File: config.mk
export PLATFORM = asap7
export DESIGN_NAME = pu_seq
export DESIGN_NICKNAME = d
export VERILOG_FILES = /design/src/rtl/pu_seq_pkg.sv /design/src/rtl/pu_seq_tmo.sv /design/src/rtl/pu_seq.sv
export SDC_FILE = /design/constraint.sdc
export NUM_CORES = 1
export LEC_CHECK = 0
export BUFFER_PORTS_ARGS = -buffer_cell BUFx2_ASAP7_75t_R
export CAP_MARGIN = 20
export CORE_MARGIN = 1
export CORE_UTILIZATION = 25
export CORNER = TC
export CTS_CLUSTER_SIZE = 12
export DETAILED_ROUTE_END_ITERATION = 16
export GPL_TIMING_DRIVEN = 1
export PLACE_DENSITY = 0.49
export SETUP_SLACK_MARGIN = 20.0
export SYNTH_ARGS = -nofsm -noshare
export SYNTH_HDL_FRONTEND = slang
export SYNTH_SLANG_ARGS = --single-unit
File: constraint.sdc
# times in ps, capacitances in fF
create_clock -name clk -period 530 [get_ports clk]
set_clock_uncertainty 10 [all_clocks]
set_input_delay 132.5 -clock clk [delete_from_list [all_inputs] [get_ports clk]]
set_output_delay 132.5 -clock clk [all_outputs]
set_load 10 [all_outputs]
File: src/rtl/pu_seq_pkg.sv
// Shared types and constants for the pu_seq multi-cycle sequencer.
// Optional single-step support is enabled by defining PU_SEQ_STEP_EN.
package pu_seq_pkg;

  localparam int unsigned IW_DEF   = 16;
  localparam int unsigned CNTW_DEF = 16;
  localparam int unsigned TMO_DEF  = 15;
  localparam int unsigned TMOW     = 8;   // wait counter covers TMO up to 255

  // Control levels shared with pu.vh
  localparam logic ASSERT = 1'b1;
  localparam logic NEGATE = 1'b0;

  typedef enum logic [3:0] {
    ST_IDLE   = 4'd0,
    ST_FETCH  = 4'd1,
    ST_DECODE = 4'd2,
    ST_EXEC   = 4'd3,
    ST_MEM    = 4'd4,
    ST_WB     = 4'd5,
    ST_HALT   = 4'd6,
    ST_FAULT  = 4'd7,
    ST_PAUSE  = 4'd8
  } state_e;

  // Any state that is actively sequencing an instruction
  function automatic logic is_busy(input state_e s);
    return !((s == ST_IDLE) || (s == ST_HALT) || (s == ST_FAULT));
  endfunction

endpackage

File: src/rtl/pu_seq_tmo.sv
// Wait counter shared by the instruction-fetch and data-memory waits.
// expired_c flags the wait cycle on which the count reaches TMO.
module seq_tmo
  import pu_seq_pkg::*;
#(
  parameter int unsigned TMO = TMO_DEF
) (
  input  logic clk,
  input  logic rst_n,
  input  logic clr,
  input  logic en,
  output logic expired_c
);

  logic [TMOW-1:0] cnt;

  // Count non-ack wait cycles; clear has priority
  always_ff @(posedge clk or negedge rst_n) begin
    if (!rst_n) begin
      cnt <= '0;
    end else if (clr) begin
      cnt <= '0;
    end else if (en) begin
      cnt <= cnt + TMOW'(1);
    end
  end

  // This wait cycle brings the count up to TMO
  assign expired_c = en && (cnt == TMOW'(TMO - 1));

endmodule

File: src/rtl/pu_seq.sv
// pu_seq: multi-cycle fetch/decode/execute sequencer for the 16-bit PU.
// Define PU_SEQ_STEP_EN to add step_mode/step ports and the PAUSE state.
module pu_seq
  import pu_seq_pkg::*;
#(
  parameter int unsigned IW   = IW_DEF,
  parameter int unsigned CNTW = CNTW_DEF,
  parameter int unsigned TMO  = TMO_DEF
) (
  input  logic            clk,
  input  logic            rst_n,
  input  logic            start,
`ifdef PU_SEQ_STEP_EN
  input  logic            step_mode,
  input  logic            step,
`endif
  output logic            im_req,
  input  logic            im_ack,
  input  logic [IW-1:0]   im_rdata,
  output logic [IW-1:0]   ir,
  input  logic            dec_h,
  input  logic            dec_we,
  input  logic            dec_pcwe,
  input  logic            dec_dmwe,
  input  logic            dec_dms,
  output logic            rf_we,
  output logic            flag_we,
  output logic            pc_inc,
  output logic            pc_load,
  output logic            dm_req,
  output logic            dm_we,
  input  logic            dm_ack,
  output logic            busy,
  output logic            halted,
  output logic            fault,
  output logic [CNTW-1:0] icount
);

  state_e state;
  state_e state_nxt;
  state_e retire_nxt;
  logic   tmo_en;
  logic   tmo_exp;
  logic   retire;

  // Shared wait counter runs only while a handshake is outstanding
  assign tmo_en = ((state == ST_FETCH) && !im_ack) || ((state == ST_MEM) && !dm_ack);

  seq_tmo #(.TMO(TMO)) u_tmo (
    .clk       (clk),
    .rst_n     (rst_n),
    .clr       (!tmo_en),
    .en        (tmo_en),
    .expired_c (tmo_exp)
  );

  // State register
  always_ff @(posedge clk or negedge rst_n) begin
    if (!rst_n) begin
      state <= ST_IDLE;
    end else begin
      state <= state_nxt;
    end
  end

  // Next-state and single-cycle commit pulses
  always_comb begin
    state_nxt  = state;
    retire_nxt = ST_FETCH;
    rf_we      = NEGATE;
    flag_we    = NEGATE;
    pc_inc     = NEGATE;
    pc_load    = NEGATE;
    dm_we      = NEGATE;
    retire     = NEGATE;
`ifdef PU_SEQ_STEP_EN
    if (step_mode) begin
      retire_nxt = ST_PAUSE;
    end
`endif
    case (state)
      ST_IDLE: begin
        if (start) begin
          state_nxt = ST_FETCH;
        end
      end
      ST_FETCH: begin
        if (im_ack) begin
          state_nxt = ST_DECODE;
        end else if (tmo_exp) begin
          state_nxt = ST_FAULT;
        end
      end
      ST_DECODE: begin
        if (dec_h) begin
          state_nxt = ST_HALT;
        end else if (dec_dms) begin
          state_nxt = ST_MEM;
        end else begin
          state_nxt = ST_EXEC;
        end
      end
      ST_EXEC: begin
        rf_we     = dec_we;
        flag_we   = dec_we;
        pc_load   = dec_pcwe;
        pc_inc    = !dec_pcwe;
        retire    = ASSERT;
        state_nxt = retire_nxt;
      end
      ST_MEM: begin
        dm_we = dec_dmwe;
        if (dm_ack) begin
          state_nxt = ST_WB;
        end else if (tmo_exp) begin
          state_nxt = ST_FAULT;
        end
      end
      ST_WB: begin
        rf_we     = dec_we;
        pc_inc    = ASSERT;
        retire    = ASSERT;
        state_nxt = retire_nxt;
      end
      ST_HALT:  state_nxt = ST_HALT;
      ST_FAULT: state_nxt = ST_FAULT;
`ifdef PU_SEQ_STEP_EN
      ST_PAUSE: begin
        if (step || !step_mode) begin
          state_nxt = ST_FETCH;
        end
      end
`endif
      default:  state_nxt = ST_IDLE;
    endcase
  end

  // Moore status/request outputs registered from the next state
  always_ff @(posedge clk or negedge rst_n) begin
    if (!rst_n) begin
      im_req <= NEGATE;
      dm_req <= NEGATE;
      busy   <= NEGATE;
      halted <= NEGATE;
      fault  <= NEGATE;
    end else begin
      im_req <= (state_nxt == ST_FETCH);
      dm_req <= (state_nxt == ST_MEM);
      busy   <= is_busy(state_nxt);
      halted <= (state_nxt == ST_HALT);
      fault  <= (state_nxt == ST_FAULT);
    end
  end

  // Instruction register loads only on the fetch acknowledge
  always_ff @(posedge clk or negedge rst_n) begin
    if (!rst_n) begin
      ir <= '0;
    end else if ((state == ST_FETCH) && im_ack) begin
      ir <= im_rdata;
    end
  end

  // Retired-instruction counter, saturating at all-ones
  always_ff @(posedge clk or negedge rst_n) begin
    if (!rst_n) begin
      icount <= '0;
    end else if (retire && (icount != '1)) begin
      icount <= icount + CNTW'(1);
    end
  end

endmodule
Yosys cells after proc, flatten, opt, wreduce, memory -nomap -nowiden
Cells that the tools add are included.
- register bits after elaboration: 49
- input port bits: 26
- output and inout bits: 42
- logic and storage cells: 53
- add/subtract/negate cells: 2
- equal/unequal tests: 13
- multiplexer cells: 14
- reduce and logical (&&, ||, !) cells: 15
- operator list (kind ; count):
    4-bit by 3-bit equality test with 1-bit output (second input constant) ; 7
    4-bit case mux with 7 select lines ; 1
    16-bit by 1-bit adder with 16-bit output (second input constant) ; 1
    4-bit 2-to-1 mux ; 4
    16-bit != test (second input constant) ; 1
    8-bit by 1-bit adder with 8-bit output (second input constant) ; 1
    4-bit by 1-bit equality test with 1-bit output (second input constant) ; 2
    4-bit by 2-bit equality test with 1-bit output (second input constant) ; 2
    8-bit by 4-bit equality test with 1-bit output (second input constant) ; 1
    4-bit logical NOT ; 2
    8-bit 2-to-1 mux ; 1
    3-bit 2-to-1 mux ; 2
    1-bit logical AND ; 5
    1-bit 2-to-1 mux ; 5
    1-bit logical NOT ; 4
    1-bit logical OR ; 3
    1-bit case mux with 2 select lines ; 1
    2-bit OR reduction ; 1

Logic depth before layout (Yosys ltp)
- word-level depth: 11
- mapped depth: 7
- depth with buffers taken out: 5

Modules after synthesis
Synthesis repeated with hierarchy kept, for this count alone.
- cells, all modules: 245
- area, all modules: 35.284 um2
- by module, submodules not included (module ; times used ; cells each ; area an instance (um2) ; seq. area each (um2)):
    pu_seq ; 1 ; 206 ; 29.247 ; 15.163
    seq_tmo ; 1 ; 39 ; 6.036 ; 3.033

Worst setup path before layout
OpenSTA, ideal clock, no wires.
- path kind: input-to-output
- from: input dec_pcwe
- to: output pc_inc
- data arrival time: 221.1 ps
- required time: 387.5 ps
- path slack: 166.4 ps
- stages: 3
- path buffers: 0
- cells stage by stage: OR3x1 > OA21x2 > NOR2x1
- cells in the longest elaborated chain, start to end: 2
- ends and longest elaborated chain (item ; RTL line ; text):
    start: declaration ; pu_seq.sv:23 ; input logic dec_pcwe,
    1-bit logical NOT ; pu_seq.sv:107 ; pc_inc = !dec_pcwe;
    1-bit case mux with 2 select lines ; pu_seq.sv:81 ; case (state)
    end: declaration ; pu_seq.sv:28 ; output logic pc_inc,
No other way between the ends.

Final worst setup path
- from: register state[1]
- to: output pc_inc
- cells in the longest elaborated chain, start to end: 2
- elaborated cells on any way between the ends: 3
- classes of those cells: eq/ne (2); mux (1)
- ends and longest elaborated chain (item ; RTL line ; text):
    start: declaration ; pu_seq.sv:39 ; state_e state;
    start signal: assignment ; pu_seq.sv:62 ; state <= state_nxt;
    4-bit by 3-bit equality test with 1-bit output or 4-bit by 2-bit equality test with 1-bit output (tied branches) ; pu_seq.sv:81 ;
    1-bit case mux with 2 select lines * ; pu_seq.sv:81 ;
Mark *: on every way between the ends. The rest lies on a longest branch, timed or not.

==> results_dict.tcl <==
set metrics [dict create \
    num_vias 2406 \
    cts_buffer_depth 2 \
    cts_hold_buf 0 \
    max_freq_ghz 2.281 \
    worst_slew_pin_slew_ps 213.2 \
    clk_latency_ps 57 \
    grt_pass1_wl_um 1106 \
    avgSynthCellArea_um2 0.1456 \
    relSlewSlack 0.3337 \
    path_class "reg2out" \
    drcViolationCount 0 \
    final_layout_size_suffix_gt1_frac 0.3476 \
    finalHoldViolations 0 \
    clkSinkCount 48 \
    cts_tree "built" \
    ys_warn_count 1 \
    initial_core_util 0.2547 \
    crit_fanout 10 \
    port_buffers 67 \
    cts-root-buf "BUFx4" \
    clk_pin_slew_worst_paths_ps 26 \
    slowest_stage "DFFASRHQNx1" \
    synthCells 238 \
    finalSetupTns_ps 0 \
    track_usage 0.04440 \
    rows 43 \
    finalWirelength_um 677 \
    max_stage_delay_ps 91 \
    run_status "finished clean" \
    dp_hpwl_um 509.8 \
    fill_cells 718 \
    yosysSeqAreaShare 0.5250 \
    crit_buf_inv 2 \
    path_cells "INVx1 > OA21x2 > NOR2x1 > BUFx2" \
    drt_iter0_drc 27 \
    setup_viol 0 \
    dr.pass1.iters 2 \
    rsz0062_at_grt "false" \
    synthToLayoutAreaGrowth_pct 27.81 \
    post_cts_resized 0 \
    placed_cells 430 \
    die_area_um2 189.7 \
    path_delay_family "buffers and inverters" \
    first_global_vias 2386 \
    leakagePower_nw 29.82 \
    power_switching_mw 0.2524 \
    wire_per_inst_um 1.549 \
    placed_area_um2 43.51 \
    io_pins 68 \
    grt_overflow 0 \
    fp.dieW_um 13.77 \
    synth_seq_cells 48 \
    cts_made_buffers 5 \
    vdd_ir_drop_max_mv 2.092 \
    die_h_um 13.77 \
    coreArea_um2 136.0 \
    multiInputGateArea_um2 13.76 \
    pwr-share-clk 0.118 \
    min_period_over_period 0.8272 \
    final_cell_mix "68 x BUFx2, 48 x DFFASRHQNx1, 48 x TIEHIx1" \
    powerDensity_mw_per_mm2 11380 \
    cts_setup_buffers 0 \
    final_common_cell "BUFx2" \
    finalNonFillerCells 437 \
    intPower_mw 0.2517 \
    maxSlewViolCount 0 \
    worstPathRequired_ps 388 \
    start_kind "register" \
    antennaDiodeCount 0 \
    pwr-share-comb 0.572 \
    grt_max_degree 49 \
    endpoint_kind "output port" \
    ant_nets 0 \
    nNetsFinal 377 \
    ys_types 26 \
    design_area_um2 44.29 \
    seq_area_um2 18.20 \
    swShare 0.5007 \
    fin_util 0.3256 \
    cap_violations 0 \
    ctsHtreeMaxLevel 2 \
    seqPwrFrac 0.310 \
    crit_arrival_ps 296 \
    synth_area_um2 34.66 \
    place_congestion 0.5042 \
    fin_crit_ps 438.4 \
    min_path_type "reg2reg" \
    vias_per_cell 5.506 \
]
==> power by group through the flow <==
| stage | Clock (mW) | Combinational (mW) | Sequential (mW) |
|---|---|---|---|
| final | 0.0594 | 0.288 | 0.156 |
| after global routing | 0.0649 | 0.300 | 0.159 |
| after CTS | 0.0620 | 0.291 | 0.156 |
| after detailed placement | 0 | 0.291 | 0.159 |
| after global placement | 0 | 0.290 | 0.159 |
| after floorplan | 0 | 0.250 | 0.149 |
==> state kept, by name, indices dropped and copies added, names as in the netlist <==
register,flops
state,3
ir,16
halted,1
im_req,1
u_tmo.cnt,8
icount,16
busy,1
dm_req,1
fault,1
==> cells in the mapped netlist <==
cell type	n	share of area
TIEHIx1	1	0.0013
AND2x2	21	0.053
AO211x2	1	0.0067
OR3x1	19	0.048
OR4x1	9	0.027
OA21x2	4	0.012
AND4x1	6	0.018
OR5x1	3	0.010
DFFASRHQNx1	48	0.53
XOR2x2	3	0.014
NOR3x1	2	0.0093
BUFx2	7	0.015
OR2x2	7	0.018
AO21x1	18	0.045
XNOR2x1	1	0.0050
AOI22x1	1	0.0042
AOI211x1	1	0.0050
AOI21x1	2	0.0067
OAI21x1	3	0.010
INVx1	47	0.059
OA211x2	2	0.0067
XNOR2x2	10	0.046
AND3x1	8	0.020
BUFx3	1	0.0025
NAND2x1	11	0.028
NOR2x1	2	0.0050
==> path summary, 6_finish.rpt <==
kind                           endpoint  slack [ps]       start  cells past startpoint
setup / recovery                 pc_inc          92    state[1]                      4
hold / removal               icount[15]          48  icount[15]                      1
setup reg to reg                   busy         179    state[0]                      5
hold reg to reg              icount[15]          48  icount[15]                      1
max in group asynchronous  u_tmo.cnt[2]         366       rst_n                      1
min in group asynchronous        ir[15]         105       rst_n                      1
==> area by class of cell <==
cell class	count	area share
clock buffers	7	0.01777
inverters	47	0.04641
multi-input cells	134	0.3107
flip-flops and latches	48	0.4108
well taps	86	0.05662
tie cells	48	0.04740
repair buffers	67	0.1103
==> cell families (layout without fill, tap and decap cells) <==
kind of cell,Yosys count,after routing,share of synthesized area
flip-flops,48,48,0.5250
XOR/XNOR,14,14,0.06521
AND/OR/NAND/NOR,88,88,0.2352
other,1,48,0.001262
buffers and inverters,55,121,0.07657
AO/OA/AOI/OAI,32,32,0.09676
==> per-layer routing <==
layer,up-vias,track usage,wire [um]
M1,937,-,-
M6,0,0,0
M4,36,0.02051,55
M7,-,0,0
M3,110,0.07691,290
M5,0,0.01816,31
M2,1323,0.1045,299
==> through the flow <==
stage	hold WS, ps	setup WS, ps	power [mW]
3_3_place_gp	48.26	143.5	0.4489
5_1_grt	48.71	81.19	0.5235
4_1_cts	47.54	89.79	0.5095
3_5_place_dp	48.35	143.3	0.4495
2_1_floorplan	46.58	166.4	0.3985
6_report	47.74	91.57	0.5041
Power figures use the tool's default switching activity.
